File: src/rtl/an_barrett_decoder_pipe_pkg.sv
// Shared AN-code constants and elaboration-time helpers for Barrett decoding.
package an_pkg;

    localparam int AN_A    = 13;
    localparam int AN_CW_W = 16;

    // Width used for elaboration-time arithmetic; wide enough for 2**K with K up to 2*CW_W.
    localparam int AN_WIDE = 128;

    // Barrett constant floor(2**k / a).
    function automatic logic [AN_WIDE-1:0] barrett_m(input int a, input int k);
        logic [AN_WIDE-1:0] one;
        logic [AN_WIDE-1:0] div;
        one = AN_WIDE'(1);
        div = AN_WIDE'(a);
        return (one << k) / div;
    endfunction

    // Bits needed to hold the largest quotient (2**cw_w - 1) / a exactly.
    function automatic int an_q_width(input int cw_w, input int a);
        logic [AN_WIDE-1:0] max_q;
        max_q = ((AN_WIDE'(1) << cw_w) - AN_WIDE'(1)) / AN_WIDE'(a);
        return $clog2(max_q + AN_WIDE'(1));
    endfunction

    // Bits needed to hold a residue in [0, a-1].
    function automatic int an_r_width(input int a);
        return $clog2(a);
    endfunction

endpackage

File: src/rtl/an_barrett_decoder_pipe_if.sv
// Codeword-in / decoded-result-out stream bundle for the AN decoder.
interface an_barrett_decoder_pipe_if
    import an_pkg::*;
#(
    parameter int CW_W = AN_CW_W,
    parameter int A    = AN_A
);

    localparam int Q_W = an_q_width(CW_W, A);
    localparam int R_W = an_r_width(A);

    logic            in_valid;
    logic            in_ready;
    logic [CW_W-1:0] in_codeword;
    logic            out_valid;
    logic            out_ready;
    logic [Q_W-1:0]  out_q;
    logic [R_W-1:0]  out_r;
    logic            out_error;

    // Source of codewords and sink of results.
    modport master (
        output in_valid,
        output in_codeword,
        output out_ready,
        input  in_ready,
        input  out_valid,
        input  out_q,
        input  out_r,
        input  out_error
    );

    // The decoder itself.
    modport slave (
        input  in_valid,
        input  in_codeword,
        input  out_ready,
        output in_ready,
        output out_valid,
        output out_q,
        output out_r,
        output out_error
    );

endinterface

File: src/rtl/an_barrett_decoder_pipe_correct.sv
// Final Barrett correction: one conditional subtract of A plus the error flag.
module an_barrett_correct #(
    parameter int CW_W = 16,
    parameter int A    = 13,
    parameter int Q_W  = 13,
    parameter int R_W  = 4
) (
    input  logic [Q_W-1:0]  q_est,
    input  logic [CW_W:0]   r_est,
    output logic [Q_W-1:0]  q,
    output logic [R_W-1:0]  r,
    output logic            error
);

    localparam logic [CW_W:0] A_EXT = (CW_W + 1)'(A);

    logic          take;
    logic [CW_W:0] r_sel;

    // r_est == A must also subtract; the flag looks at the full-width residue.
    always_comb begin
        take  = (r_est >= A_EXT);
        q     = take ? (q_est + Q_W'(1)) : q_est;
        r_sel = take ? (r_est - A_EXT) : r_est;
        r     = r_sel[R_W-1:0];
        error = (r_sel != '0);
    end

endmodule

File: src/rtl/an_barrett_decoder_pipe.sv
// Three-stage Barrett AN-code decoder with global-stall handshake and saturating error counter.
module an_barrett_decoder_pipe
    import an_pkg::*;
#(
    parameter int CW_W  = AN_CW_W,
    parameter int A     = AN_A,
    parameter int K     = 2 * CW_W,
    parameter int CNT_W = 16
) (
    input  logic                    clk,
    input  logic                    rst_n,
    an_barrett_decoder_pipe_if.slave bus,
    input  logic                    clr_count,
    output logic [CNT_W-1:0]        err_count
);

    localparam logic [AN_WIDE-1:0] M_FULL = barrett_m(A, K);
    localparam logic [K-1:0]       M      = M_FULL[K-1:0];
    localparam int                 P_W    = CW_W + K;
    localparam int                 Q_W    = an_q_width(CW_W, A);
    localparam int                 R_W    = an_r_width(A);
    localparam logic [CW_W:0]      A_EXT  = (CW_W + 1)'(A);

    logic            en;

    logic            s1_valid_q, s1_valid_d;
    logic [CW_W-1:0] s1_cw_q,    s1_cw_d;
    logic [P_W-1:0]  s1_p_q,     s1_p_d;

    logic            s2_valid_q, s2_valid_d;
    logic [Q_W-1:0]  s2_q_est_q, s2_q_est_d;
    logic [CW_W:0]   s2_r_est_q, s2_r_est_d;

    logic            out_valid_q, out_valid_d;
    logic [Q_W-1:0]  out_q_q,     out_q_d;
    logic [R_W-1:0]  out_r_q,     out_r_d;
    logic            out_error_q, out_error_d;

    logic [CNT_W-1:0] err_count_q, err_count_d;

    logic [P_W-1:0]  product;
    logic [CW_W-1:0] q_est_full;
    logic [CW_W:0]   q_times_a;
    logic [CW_W:0]   r_est;
    logic [Q_W-1:0]  corr_q;
    logic [R_W-1:0]  corr_r;
    logic            corr_err;

    // Low product bits are below the Barrett shift, and q_est never reaches the top CW_W-Q_W bits.
    logic            unused_bits;

    assign en = !out_valid_q || bus.out_ready;

    assign product    = {{K{1'b0}}, bus.in_codeword} * {{CW_W{1'b0}}, M};
    assign q_est_full = s1_p_q[P_W-1:K];
    assign q_times_a  = {1'b0, q_est_full} * A_EXT;
    assign r_est      = {1'b0, s1_cw_q} - q_times_a;
    assign unused_bits = ^{s1_p_q[K-1:0], q_est_full[CW_W-1:Q_W]};

    an_barrett_correct #(
        .CW_W (CW_W),
        .A    (A),
        .Q_W  (Q_W),
        .R_W  (R_W)
    ) u_correct (
        .q_est (s2_q_est_q),
        .r_est (s2_r_est_q),
        .q     (corr_q),
        .r     (corr_r),
        .error (corr_err)
    );

    // Whole pipeline, valid bits included, advances together or holds together.
    always_comb begin
        s1_valid_d  = s1_valid_q;
        s1_cw_d     = s1_cw_q;
        s1_p_d      = s1_p_q;
        s2_valid_d  = s2_valid_q;
        s2_q_est_d  = s2_q_est_q;
        s2_r_est_d  = s2_r_est_q;
        out_valid_d = out_valid_q;
        out_q_d     = out_q_q;
        out_r_d     = out_r_q;
        out_error_d = out_error_q;
        if (en) begin
            s1_valid_d  = bus.in_valid;
            s1_cw_d     = bus.in_codeword;
            s1_p_d      = product;
            s2_valid_d  = s1_valid_q;
            s2_q_est_d  = q_est_full[Q_W-1:0];
            s2_r_est_d  = r_est;
            out_valid_d = s2_valid_q;
            out_q_d     = corr_q;
            out_r_d     = corr_r;
            out_error_d = corr_err;
        end
    end

    // Count delivered error results; clear beats a simultaneous increment, no wrap at full scale.
    always_comb begin
        err_count_d = err_count_q;
        if (clr_count) begin
            err_count_d = '0;
        end else if (out_valid_q && bus.out_ready && out_error_q && (err_count_q != '1)) begin
            err_count_d = err_count_q + CNT_W'(1);
        end
    end

    // State registers with synchronous active-low reset.
    always_ff @(posedge clk) begin
        if (!rst_n) begin
            s1_valid_q  <= 1'b0;
            s1_cw_q     <= '0;
            s1_p_q      <= '0;
            s2_valid_q  <= 1'b0;
            s2_q_est_q  <= '0;
            s2_r_est_q  <= '0;
            out_valid_q <= 1'b0;
            out_q_q     <= '0;
            out_r_q     <= '0;
            out_error_q <= 1'b0;
            err_count_q <= '0;
        end else begin
            s1_valid_q  <= s1_valid_d;
            s1_cw_q     <= s1_cw_d;
            s1_p_q      <= s1_p_d;
            s2_valid_q  <= s2_valid_d;
            s2_q_est_q  <= s2_q_est_d;
            s2_r_est_q  <= s2_r_est_d;
            out_valid_q <= out_valid_d;
            out_q_q     <= out_q_d;
            out_r_q     <= out_r_d;
            out_error_q <= out_error_d;
            err_count_q <= err_count_d;
        end
    end

    assign bus.in_ready  = en;
    assign bus.out_valid = out_valid_q;
    assign bus.out_q     = out_q_q;
    assign bus.out_r     = out_r_q;
    assign bus.out_error = out_error_q;
    assign err_count     = err_count_q;

endmodule

File: src/flat_wrapper.sv
// flat-port wrapper written by rule: the top's interface ports become plain ports
module an_barrett_decoder_pipe_flat import an_pkg::*;
#(
    parameter int CW_W  = AN_CW_W,
    parameter int A     = AN_A,
    parameter int K     = 2 * CW_W,
    parameter int CNT_W = 16
)
  (clk, rst_n, clr_count, err_count, bus_in_valid, bus_in_codeword, bus_out_ready, bus_in_ready, bus_out_valid, bus_out_q, bus_out_r, bus_out_error);
  an_barrett_decoder_pipe_if #(.CW_W(CW_W), .A(A)) bus_i ();
  input  logic clk;
  input  logic rst_n;
  input  logic clr_count;
  output logic [CNT_W-1:0] err_count;
  input wire logic [$bits(bus_i.in_valid)-1:0] bus_in_valid;
  input wire logic [$bits(bus_i.in_codeword)-1:0] bus_in_codeword;
  input wire logic [$bits(bus_i.out_ready)-1:0] bus_out_ready;
  output wire logic [$bits(bus_i.in_ready)-1:0] bus_in_ready;
  output wire logic [$bits(bus_i.out_valid)-1:0] bus_out_valid;
  output wire logic [$bits(bus_i.out_q)-1:0] bus_out_q;
  output wire logic [$bits(bus_i.out_r)-1:0] bus_out_r;
  output wire logic [$bits(bus_i.out_error)-1:0] bus_out_error;
  assign bus_i.in_valid = bus_in_valid;
  assign bus_i.in_codeword = bus_in_codeword;
  assign bus_i.out_ready = bus_out_ready;
  assign bus_in_ready = bus_i.in_ready;
  assign bus_out_valid = bus_i.out_valid;
  assign bus_out_q = bus_i.out_q;
  assign bus_out_r = bus_i.out_r;
  assign bus_out_error = bus_i.out_error;
  an_barrett_decoder_pipe #(.CW_W(CW_W), .A(A), .K(K), .CNT_W(CNT_W)) u_core (.clk(clk), .rst_n(rst_n), .bus(bus_i), .clr_count(clr_count), .err_count(err_count));
endmodule
File: config.mk
export PLATFORM = asap7
export DESIGN_NAME = an_barrett_decoder_pipe_flat
export DESIGN_NICKNAME = d
export VERILOG_FILES = /design/src/rtl/an_barrett_decoder_pipe_pkg.sv /design/src/rtl/an_barrett_decoder_pipe_if.sv /design/src/rtl/an_barrett_decoder_pipe_correct.sv /design/src/rtl/an_barrett_decoder_pipe.sv /design/src/flat_wrapper.sv
export SDC_FILE = /design/constraint.sdc
export NUM_CORES = 1
export LEC_CHECK = 0
export BUFFER_PORTS_ARGS = -buffer_cell BUFx2_ASAP7_75t_R
export CAP_MARGIN = 20
export CORE_MARGIN = 1.2
export CORE_UTILIZATION = 50
export CORNER = TC
export CTS_BUF_LIST = BUFx8_ASAP7_75t_R BUFx16f_ASAP7_75t_R
export CTS_CLUSTER_SIZE = 20
export DETAILED_ROUTE_END_ITERATION = 16
export PLACE_DENSITY = 0.74
export SYNTH_ARGS = -nofsm -noshare
export SYNTH_HDL_FRONTEND = slang
export SYNTH_SLANG_ARGS = --single-unit
export TNS_END_PERCENT = 20
File: constraint.sdc
# times in ps, capacitances in fF
create_clock -name clk -period 920 [get_ports clk]
set_input_delay 46 -clock clk [delete_from_list [all_inputs] [get_ports clk]]
set_output_delay 46 -clock clk [all_outputs]
set_load 2 [all_outputs]
==> reports/metrics.csv, run 1 <==
stage,metric,value,unit
run_status,status,"finished, final reports clean",
setup_path,CP Max Fanout,5,
worst_hold_path,Hold Path End,u_core.s1_valid_q,
yosys,mapped cell area,187,um2
sta,period utilization,96.5,%
yosys,register area share after synthesis,15.0,%
sta,worst slew pin tran,234,ps
pwr,Power Density,9840,mW/mm2
yosys,Synth Net Count,1668,
sta,Final Hold Fails,0,
setup_path,worst reg2reg path depth,24,
worst_hold_path,Hold Startpoint,bus_in_valid,
floorplan,Rows,71,
detailed_routing,Antenna Violating Nets Remaining,0,
cts,Clock Root Buffer,BUFx8,
detailed_routing,# DRC,0,
sta,TNS Setup,0,ps
yosys,Synth Area per Inst,0.121,um2
detailed_routing,wire length per cell,2.19,um
yosys,Cells after Synth,1544,
setup_path,worst path required time,970,ps
global_routing,largest net degree at the start of global routing,79,
sta,Final min period,888,ps
cts,CTS tree,built,
floorplan,# IOs,57,
global_routing,first-pass GRT wire length,5980,um
setup_path,"Cell Chain, Critical Path","BUFx2, INVx2, FAx1, AND3x1, AO21x1, OAI21x1, FAx1, FAx1, FAx1, FAx1, INVx1, OR3x1, AO21x1, NOR3x1, AND3x1, INVx1, OR4x1, AO31x2, AO21x1, AO221x1, OA211x2",
yosys,Seq cells post-synth,96,
detailed_routing,Via density,7.64,
sta,max_slew headroom,27.0,%
floorplan,width of the die,21.7,um
sta,RSZ-0062 raised after global routing,false,
placement,PortBufs,56,
yosys,Yosys warning count,1,
detailed_routing,detailed-route via count,13104,
finish,share of cells above drive strength 1,43.6,%
yosys,prevailing post-synth register cell,DFFHQNx1,
sta,setup violators final,0,
detailed_routing,drt first pass iters,4,
cts,CTS Hold Buffers Added,0,
finish,Diodes inserted,0,
global_routing,M3 usage,21.1,%
cts,clock buffer depth,2,
detailed_routing,drt total wl,3760,um
finish,Area Overhead vs Synth,4.48,%
setup_path,crit-path max cell delay,108,ps
global_routing,grt M4 use,1.66,%
placement,Final Wtd Congestion,0.601,
sta,Fin Clk Skew,4.86,ps
yosys,asr flop ratio synth,0,%
pwr,Worst IR Drop VDD,4160,uV
cts,Setup Buffers After CTS,0,
setup_path,Critical Path AT,938,ps
setup_path,slowest cell on the critical path,FAx1,
sta,Hold WS,21.0,ps
job,max cap viols,0,
floorplan,Core Area,370,um2
sta,fmax,1.13,GHz
worst_hold_path,hold path cells,2,
global_routing,most used routing layer,M2,
floorplan,Initial Util,50.5,%
setup_path,critical path type,in2reg,
cts,Num Clock Sinks,96,
setup_path,reg2reg end,u_core.s2_r_est_q[15],
cts,clock slew at reported path FFs,19,ps
global_routing,global-route usage over all layers,9.54,%
cts,H-tree depth,3,
setup_path,flop-to-flop setup slack,105,ps
setup_path,CP endpoint kind,flop,
finish,fillcell total,1859,
placement,Detail Placement HPWL,3130,um
cts,post-CTS sizing,0,
global_routing,gr ovfl total,0,
pwr,P_leak,151,nW
cts,later-pin clock latency in the skew report,57,ps
detailed_routing,DRT iter0 DRCs,387,
yosys,synth unique cells,47,
finish,NumNets Final,1692,
sta,max-slew violation count,0,
setup_path,most frequent CP cell,FAx1,
global_routing,grt M2 use,22.0,%
setup_path,Critical R2R Launch,u_core.s1_p_q[32],
cts,CTS Buf Count,9,
global_routing,vias in the first global route,11823,
floorplan,Die H,21.7,um
floorplan,full die area,472,um2
worst_hold_path,Hold Path Class,in2reg,
setup_path,crit path launch type,input port,
per-stage QoR:
step	instances	cell area [um2]	utilization [%]	setup slack [ps]	total power, W
5_1_grt	1715	195	52.8	0.652	0.00199
6_report	1715	195	52.8	32.0	0.00192
3_3_place_gp	1699	192	51.9	-14.3	0.00180
2_1_floorplan	1544	187	-	33.7	0.00168
3_5_place_dp	1699	192	51.9	-29.1	0.00182
4_1_cts	1715	195	52.8	28.9	0.00192
critical path, delay by kind of cell:
kind            cells  cell delay [ps]
simple gates        5              162
fa+ha+maj           5              476
buf+inv             4               65
compound gates      7              185
area by class of cell:
class | instances | area [um2] | area share (%)
Timing Repair Buffer | 95 | 7.55 | 3.87
Inverter | 209 | 9.37 | 4.81
Tap cell | 142 | 4.14 | 2.12
Sequential cell | 96 | 28.0 | 14.4
Clock inverter | 4 | 0.860 | 0.441
Clock buffer | 12 | 2.39 | 1.23
Multi-Input combinational cell | 1157 | 143 | 73.2
kinds of logic after synthesis:
| family | after synthesis | synth area share [%] |
|---|---|---|
| buffers and inverters | 291 | 8.55 |
| adders and majority gates | 165 | 15.6 |
| and+or+nand+nor | 474 | 23.1 |
| xor gates and xnor gates | 214 | 18.4 |
| AOI/OAI and AO/OA | 304 | 19.3 |
| DFF | 96 | 15.0 |
state kept, by name, indices dropped and copies added, names as in the netlist:
register and count:
u_core.bus.out_error 1, u_core.bus.out_q 13, u_core.bus.out_r 4, u_core.bus.out_valid 1
u_core.err_count 16, u_core.s1_cw_q 16, u_core.s1_p_q 13, u_core.s1_valid_q 1
u_core.s2_q_est_q 13, u_core.s2_r_est_q 17, u_core.s2_valid_q 1
per-layer routing:
layer	wire length, um	share of wire (%)
M7	0	0
M6	0	0
M5	37	0.98
M4	338	9.0
M3	1990	53
M2	1400	37
cells in the mapped netlist, types with 3 or more instances:
cell	n	area, um2
AND2x2	99	8.66
AND3x1	68	5.95
AND4x1	16	1.63
AND5x1	3	0.350
AO211x2	7	1.63
AO21x1	80	7.00
AO221x1	11	1.60
AO22x1	6	0.787
AO31x2	9	2.10
AO32x1	9	1.05
AOI211x1	3	0.525
AOI21x1	13	1.52
AOI221x1	3	0.612
AOI22x1	3	0.437
BUFx2	68	4.96
BUFx3	6	0.525
BUFx6f	7	1.02
DFFHQNx1	96	28.0
FAx1	103	21.0
INVx1	197	8.62
INVx2	10	0.583
MAJx2	62	8.14
NAND2x1	115	10.1
NAND3x1	6	0.962
NOR2x1	43	3.76
NOR3x1	7	1.12
OA211x2	71	8.28
OA21x2	50	5.10
OA31x2	6	1.31
OAI21x1	25	2.92
OR2x2	38	3.32
OR3x1	51	4.46
OR4x1	24	2.45
XNOR2x2	147	23.6
XOR2x2	64	10.3
layout by cell type (no fill, tap or decap), types with 16 or more instances in the layout:
cell      Yosys  final
OA211x2      71     71
OAI21x1      25     25
OR4x1        24     24
AND4x1       16     16
MAJx2        62     62
OR3x1        51     51
FAx1        103    103
DFFHQNx1     96     96
OR2x2        38     38
NOR2x1       43     43
INVx1       197    196
AO21x1       80     80
BUFx2        68     56
NAND2x1     115    115
OA21x2       50     50
AND3x1       68     68
XNOR2x2     147    147
BUFx3         6     38
XOR2x2       64     64
AND2x2       99     99
where the power goes:
| part | total, W | internal [W] | switching, W |
|---|---|---|---|
| Sequential | 0.000209 | 0.000177 | 0.0000314 |
| Clock | 0.000103 | 0.0000547 | 0.0000479 |
| Combinational | 0.00161 | 0.000854 | 0.000752 |
worst max-delay path by stage:
stage / endpoint / from / depth (start not counted)
final: u_core.s1_p_q[41] / bus_in_codeword[11] / 21
after global routing: u_core.s1_p_q[41] / bus_in_codeword[11] / 21
after CTS: u_core.s1_p_q[41] / bus_in_codeword[11] / 20
after detailed placement: u_core.s1_p_q[41] / bus_in_codeword[11] / 20
after global placement: u_core.s1_p_q[41] / bus_in_codeword[11] / 21
after floorplan: u_core.s1_p_q[41] / bus_in_codeword[12] / 20
Power figures use the tool's default switching activity.
==> run 2: changes to the inputs <==
==> constraint.sdc (replaced) <==
# times in ps, capacitances in fF
create_clock -name clk -period 920 [get_ports clk]
set_input_delay 92 -clock clk [delete_from_list [all_inputs] [get_ports clk]]
set_output_delay 92 -clock clk [all_outputs]
set_load 2 [all_outputs]
==> run 2 against run 1 <==
Largest power group unchanged. Clock power down 4%. Routed wire length shrank 2.3%. Non-clock buffer count up 12. Sequential share of layout area shrank 0.069 points. Clock skew fell by 0.55 ps. Maximum frequency fell by 0.24%. Count of clock-buffer cells in the layout is 1 lower. Critical path depth did not move. Hold slack better by 46 ps.
==> reports/metrics.csv, run 2 (synthesized netlist as in run 1, its figures left out) <==
stage,metric,value,unit,change
run_status,status,"finished, final reports clean",,
sta,Final Hold Fails,0,,unchanged
placement,placed cell count,1709,,+0.59%
finish,Final Instance Count excl. Fillers,1727,,+0.70%
detailed_routing,# DRC,0,,unchanged
finish,fin area,196,um2,+0.49%
global_routing,largest net degree at the start of global routing,81,,+2.5%
pwr,Psw,0.000829,W,-0.36%
detailed_routing,drt first pass iters,4,,unchanged
cts,clock buffer depth,2,,unchanged
setup_path,reg2reg end,u_core.s2_r_est_q[15],,
sta,period utilization,96.7,%,+0.23 points
finish,share of cells above drive strength 1,44.0,%,+0.43 points
finish,max reg flops,17,,unchanged
setup_path,crit path launch type,input port,,
cts,CTS tree,built,,
floorplan,width of the die,21.7,um,unchanged
pwr,Power Density,9790,mW/mm2,-0.49%
worst_hold_path,Hold Path Class,reg2reg,,
setup_path,worst reg2reg path depth,24,,unchanged
finish,Area Overhead vs Synth,4.98,%,
global_routing,first-pass GRT wire length,5910,um,-1.1%
setup_path,CP endpoint kind,flop,,
job,max cap viols,0,,unchanged
detailed_routing,detailed-route via count,12950,,-1.2%
setup_path,Critical path destination,u_core.s1_p_q[41],,
finish,"commonest non-fill, non-tap cell in the layout",INVx1,,
finish,most frequent cells in the layout,"196 x INVx1, 147 x XNOR2x2, 115 x NAND2x1",,
placement,dpl cell area,193,um2,+0.48%
sta,max-slew violation count,0,,unchanged
finish,Finished Core Util,53.0,%,+0.26 points
pwr,internal power,0.00109,W,+0.27%
pwr,Worst IR Drop VDD,4300,uV,+3.2%
detailed_routing,wire length per cell,2.13,um,-3.0%
pwr,clock share of power,5.1,%,-0.3 points
sta,max_slew headroom,26.2,%,-0.87 points
global_routing,global-route usage over all layers,9.36,%,-0.18 points
cts,H-tree depth,3,,unchanged
setup_path,worst path required time,970,ps,about the same
finish,area occupied by multi-input gates,143,um2,unchanged
cts,CTS Hold Buffers Added,0,,unchanged
global_routing,gr ovfl total,0,,unchanged
cts,post-CTS sizing,0,,unchanged
cts,Num Clock Sinks,96,,unchanged
setup_path,"Cell Chain, Critical Path","BUFx2, XOR2x2, XOR2x2, FAx1, INVx1, FAx1, FAx1, FAx1, XOR2x2, NAND2x1, OR4x1, AO22x1, AO21x1, OA21x2, AND2x2, MAJx2, OR4x1, AO31x2, AO21x1, AO221x1, OA211x2",,
placement,PortBufs,56,,unchanged
detailed_routing,Antenna Violating Nets Remaining,0,,unchanged
finish,Diodes inserted,0,,unchanged
sta,Final min period,890,ps,+2.14 ps
finish,register area,28.0,um2,unchanged
pwr,P_leak,152,nW,+0.75%
floorplan,Core Area,370,um2,unchanged
pwr,Sequential Power Share,10.9,%,about the same
setup_path,Critical Path AT,940,ps,+2 ps
sta,RSZ-0062 raised after global routing,false,,
pwr,combinational share of power,84.0,%,+0.2 points
setup_path,Critical R2R Launch,u_core.s1_p_q[32],,
cts,clock slew at reported path FFs,19,ps,about the same
detailed_routing,DRT iter0 DRCs,303,,-22%
sta,fmax,1.12,GHz,-0.24%
cts,CTS Buf Count,9,,unchanged
detailed_routing,drt total wl,3680,um,-2.3%
floorplan,Initial Util,50.5,%,unchanged
placement,Final Wtd Congestion,0.610,,+1.4%
cts,Clock Root Buffer,BUFx8,,
setup_path,Critical Path Source,bus_in_codeword[4],,
floorplan,Rows,71,,unchanged
finish,NumNets Final,1704,,+0.71%
sta,setup violators final,0,,unchanged
pwr,switch share,43.2,%,-0.15 points
floorplan,full die area,472,um2,unchanged
sta,TNS Setup,0,ps,unchanged
detailed_routing,Via density,7.50,,-1.9%
cts,later-pin clock latency in the skew report,57,ps,about the same
setup_path,most frequent CP cell,FAx1,,
setup_path,crit-path max cell delay,105,ps,-3 ps
sta,Fin Clk Skew,4.31,ps,-0.546 ps
setup_path,CP Max Fanout,10,,+5
finish,Reg with most FFs,u_core.s2_r_est_q,,
finish,fillcell total,1880,,+1.1%
setup_path,slowest cell on the critical path,FAx1,,
setup_path,flop-to-flop setup slack,104,ps,about the same
floorplan,Die H,21.7,um,unchanged
sta,worst slew pin tran,236,ps,+2.77 ps
global_routing,vias in the first global route,11929,,+0.90%
setup_path,critical path type,in2reg,,
floorplan,# IOs,57,,unchanged
placement,Detail Placement HPWL,3050,um,-2.8%
run 2: cell count changes in the layout (fill, tap and decap cells not counted):
cell          change
BUFx3            +11
INVx2             +2
BUFx6f            +1
BUFx8             -1
CKINVDCx5p33      +1
CKINVDCx6p67      -1
INVx3             -1
run 2: per-layer routing:
| metal | wire (um) | up-vias | GRT usage [%] |
|---|---|---|---|
| M5 | 46 | 0 | 1.26 |
| M4 | 332 | 35 | 1.78 |
| M6 | 0 | 0 | 0 |
| M1 | - | 4966 | - |
| M3 | 1890 | 654 | 20.0 |
| M2 | 1410 | 7295 | 22.0 |
| M7 | 0 | - | 0 |
run 2: what timing repair did:
action,4_1_cts,5_1_grt
pin swaps,1,1
endpoints found under the setup margin,1,1
cloned,0,0
setup buffers,2,0
run 2: cell type report:
| cell class | count | share of cell area (%) |
|---|---|---|
| flip-flops and latches | 96 | 14.3 |
| repair buffers | 107 | 4.42 |
| clock buffers | 11 | 1.13 |
| inverters | 209 | 4.78 |
| clock inverters | 5 | 0.454 |
| well taps | 142 | 2.11 |
| multi-input cells | 1157 | 72.8 |
run 2: worst max-delay path, delay by kind of cell:
family          cells  cell delay [ps]
buf+inv             2               48
simple gates        4              123
xor+xnor            3              131
fa+ha+maj           5              345
compound gates      7              195
run 2: worst min path at each step:
stage,from,endpoint,slack [ps],cells past startpoint
after floorplan,u_core.s2_valid_q,u_core.bus.out_valid,66,2
after global placement,u_core.s2_valid_q,u_core.bus.out_valid,69,2
after detailed placement,u_core.s2_valid_q,u_core.bus.out_valid,69,2
after CTS,bus_in_valid,u_core.s1_valid_q,66,2
after global routing,bus_in_valid,u_core.s1_valid_q,65,2
final,u_core.s2_valid_q,u_core.bus.out_valid,67,2
run 2: power by group through the flow:
stage | combinational [W] | clock, W | sequential (W)
detailed placement | 0.00161 | 0 | 0.000214
floorplan | 0.00149 | 0 | 0.000199
finish | 0.00161 | 0.0000986 | 0.000209
global route | 0.00168 | 0.000104 | 0.000211
CTS | 0.00161 | 0.0000997 | 0.000209
global placement | 0.00159 | 0 | 0.000214
run 2: metrics by stage:
step	hold slack [ps]	worst slack, ps	total power, W
final	67.1	29.9	0.00192
after global routing	65.1	3.54	0.00200
after global placement	68.7	-48.1	0.00181
after detailed placement	68.8	-59.2	0.00182
after floorplan	66.1	0.893	0.00168
after CTS	65.6	23.1	0.00192
==> run 3: changes to the inputs <==
BUFFER_PORTS_ARGS = -buffer_cell BUFx3_ASAP7_75t_R   (was -buffer_cell BUFx2_ASAP7_75t_R)
PLACE_DENSITY = not set   (was 0.74)
PLACE_DENSITY_LB_ADDON = 0.1   (was not set)
==> run 3 against run 2 <==
Worst setup slack gained 11 ps. Clock skew up 0.22 ps. Combinational power about the same. Largest power group unchanged.
==> reports/metrics.csv, run 3 (synthesized netlist as in run 1, its figures left out) <==
stage,metric,value,unit,change
floorplan,Die H,21.7,um,unchanged
detailed_routing,Antenna Violating Nets Remaining,0,,unchanged
finish,Area Overhead vs Synth,5.34,%,
detailed_routing,drt total wl,3850,um,+4.8%
setup_path,crit path launch type,input port,,
run_status,status,"finished, final reports clean",,
global_routing,gr ovfl total,0,,unchanged
setup_path,CP endpoint kind,flop,,
cts,clock buffer depth,2,,unchanged
sta,Final min period,879,ps,-11.1 ps
sta,RSZ-0062 raised after global routing,false,,
worst_hold_path,hold path cells,2,,unchanged
global_routing,global-route usage over all layers,9.83,%,+0.47 points
setup_path,Critical Path AT,929,ps,-11 ps
detailed_routing,wire length on M3,2110,um,+12%
setup_path,critical path type,in2reg,,
cts,CTS Buf Count,9,,unchanged
pwr,Worst IR Drop VDD,3130,uV,-27%
setup_path,worst reg2reg path depth,24,,unchanged
detailed_routing,# DRC,0,,unchanged
finish,fillcell total,2005,,+6.6%
worst_hold_path,Hold Path End,u_core.bus.out_valid,,
sta,Fin Clk Skew,4.53,ps,+0.216 ps
sta,setup violators final,0,,unchanged
detailed_routing,drt first pass iters,4,,unchanged
sta,worst slew pin tran,220,ps,-16.4 ps
setup_path,"Cell Chain, Critical Path","BUFx3, BUFx3, XNOR2x2, AO22x1, AO21x1, FAx1, BUFx3, FAx1, BUFx3, FAx1, FAx1, XOR2x2, NAND2x1, AO21x1, NOR3x1, AND3x1, INVx1, OR4x1, AO31x2, AO21x1, AO221x1, OA211x2",,
worst_hold_path,Hold Path Class,reg2reg,,
detailed_routing,top sig layer,M5,,
sta,Final Hold Fails,0,,unchanged
setup_path,flop-to-flop setup slack,96,ps,-8 ps
job,max cap viols,0,,unchanged
cts,H-tree depth,3,,unchanged
detailed_routing,detailed-route via count,12908,,-0.32%
sta,max_slew headroom,31.3,%,+5.1 points
finish,Finished Core Util,53.2,%,+0.18 points
pwr,P_leak,155,nW,+1.8%
setup_path,Critical R2R Launch,u_core.s1_p_q[32],,
pwr,Power Density,9770,mW/mm2,-0.21%
sta,period utilization,95.5,%,-1.2 points
floorplan,full die area,472,um2,unchanged
worst_hold_path,Hold Startpoint,u_core.s2_valid_q,,
placement,Final Wtd Congestion,0.600,,-1.7%
sta,Hold WS,64.5,ps,-2.54 ps
setup_path,Critical Path Source,bus_in_codeword[12],,
setup_path,slowest cell on the critical path,FAx1,,
global_routing,first-pass GRT wire length,6100,um,+3.1%
placement,PortBufs,56,,unchanged
floorplan,width of the die,21.7,um,unchanged
finish,share of cells above drive strength 1,44.2,%,+0.15 points
finish,most frequent cells in the layout,"197 x INVx1, 147 x XNOR2x2, 115 x NAND2x1",,
detailed_routing,wire length per cell,2.22,um,+4.5%
sta,fmax,1.14,GHz,+1.3%
cts,CTS tree,built,,
sta,max-slew violation count,0,,unchanged
pwr,Design Power,0.00192,W,+0.13%
detailed_routing,Via density,7.45,,-0.67%
finish,Diodes inserted,0,,unchanged
global_routing,vias in the first global route,11880,,-0.41%
cts,clock slew at reported path FFs,19,ps,about the same
setup_path,reg2reg end,u_core.s2_r_est_q[15],,
setup_path,worst path required time,970,ps,about the same
floorplan,# IOs,57,,unchanged
finish,NumNets Final,1710,,+0.35%
floorplan,Core Area,370,um2,unchanged
finish,area occupied by multi-input gates,143,um2,unchanged
detailed_routing,M2 Wirelength,1490,um,+5.5%
setup_path,crit-path max cell delay,92,ps,-13 ps
detailed_routing,DRT iter0 DRCs,273,,-9.9%
finish,register area,28.0,um2,unchanged
finish,"commonest non-fill, non-tap cell in the layout",INVx1,,
floorplan,Initial Util,50.5,%,unchanged
finish,Reg with most FFs,u_core.s2_r_est_q,,
setup_path,CP Max Fanout,20,,+10
cts,later-pin clock latency in the skew report,57,ps,about the same
detailed_routing,WL M4,200,um,-40%
cts,Clock Root Buffer,BUFx8,,
global_routing,largest net degree at the start of global routing,81,,unchanged
cts,Num Clock Sinks,96,,unchanged
placement,Detail Placement HPWL,3250,um,+6.7%
floorplan,Rows,71,,unchanged
finish,max reg flops,17,,unchanged
[run 3: changes by cell type in the layout (fill, tap and decap cells not counted)]
cell          delta
BUFx16f          -2
INVx2            -2
INVx1            +1
BUFx6f           -1
INVx5            +1
BUFx2           -56
CKINVDCx5p33     -1
BUFx3           +63
BUFx8            +1
INVx3            +2
[run 3: report_power, final]
part           switching [W]  internal, W  leakage (nW)  total (W)
clock              0.0000463    0.0000403          2.99  0.0000866
sequential         0.0000324     0.000177          21.6   0.000210
combinational       0.000752     0.000872           130    0.00162
total               0.000830      0.00109           155    0.00192
[run 3: cell type report]
cell class,instances,area share [%]
clock buffers,10,0.890
clock inverters,6,0.371
inverters,209,4.77
multi-input cells,1157,72.6
flip-flops and latches,96,14.2
well taps,142,2.11
repair buffers,113,5.06
[run 3: worst max path at each step]
| stage | depth (start not counted) | endpoint | slack, ps |
|---|---|---|---|
| floorplan | 25 | u_core.s1_p_q[41] | 0.9 |
| CTS | 21 | u_core.s1_p_q[41] | 14 |
| global route | 22 | u_core.s1_p_q[41] | 9 |
| global placement | 21 | u_core.s1_p_q[41] | -49 |
| finish | 22 | u_core.s1_p_q[41] | 41 |
| detailed placement | 21 | u_core.s1_p_q[41] | -66 |
[run 3: timing repair]
item | 4_1_cts | 5_1_grt
endpoints found under the setup margin | 1 | 3
hold buffers | 0 | 0
pin swaps | 1 | 2
setup buffers | 2 | 4
resized for setup | 0 | 0
[run 3: stage by stage]
stage | cells | setup TNS, ps | worst slack, ps | area, um2
after floorplan | 1544 | 0 | 0.893 | 187
after global placement | 1711 | -251 | -49.4 | 194
after detailed placement | 1711 | -429 | -66.3 | 194
after CTS | 1729 | 0 | 13.7 | 196
after global routing | 1733 | 0 | 8.78 | 197
final | 1733 | 0 | 41.0 | 197
[run 3: per-layer routing]
metal  global-route usage, %  vias to the layer above
M7                         0                        -
M5                      1.42                        0
M2                      22.1                     7408
M4                      1.09                       42
M1                         -                     4983
M3                      22.4                      475
M6                         0                        0
[run 3: worst max-delay path: cells and delay by family]
family | cells | cell delay [ps]
compound gates | 7 | 206
simple gates | 4 | 112
fa+ha+maj | 4 | 281
xor+xnor | 2 | 108
buf+inv | 5 | 122
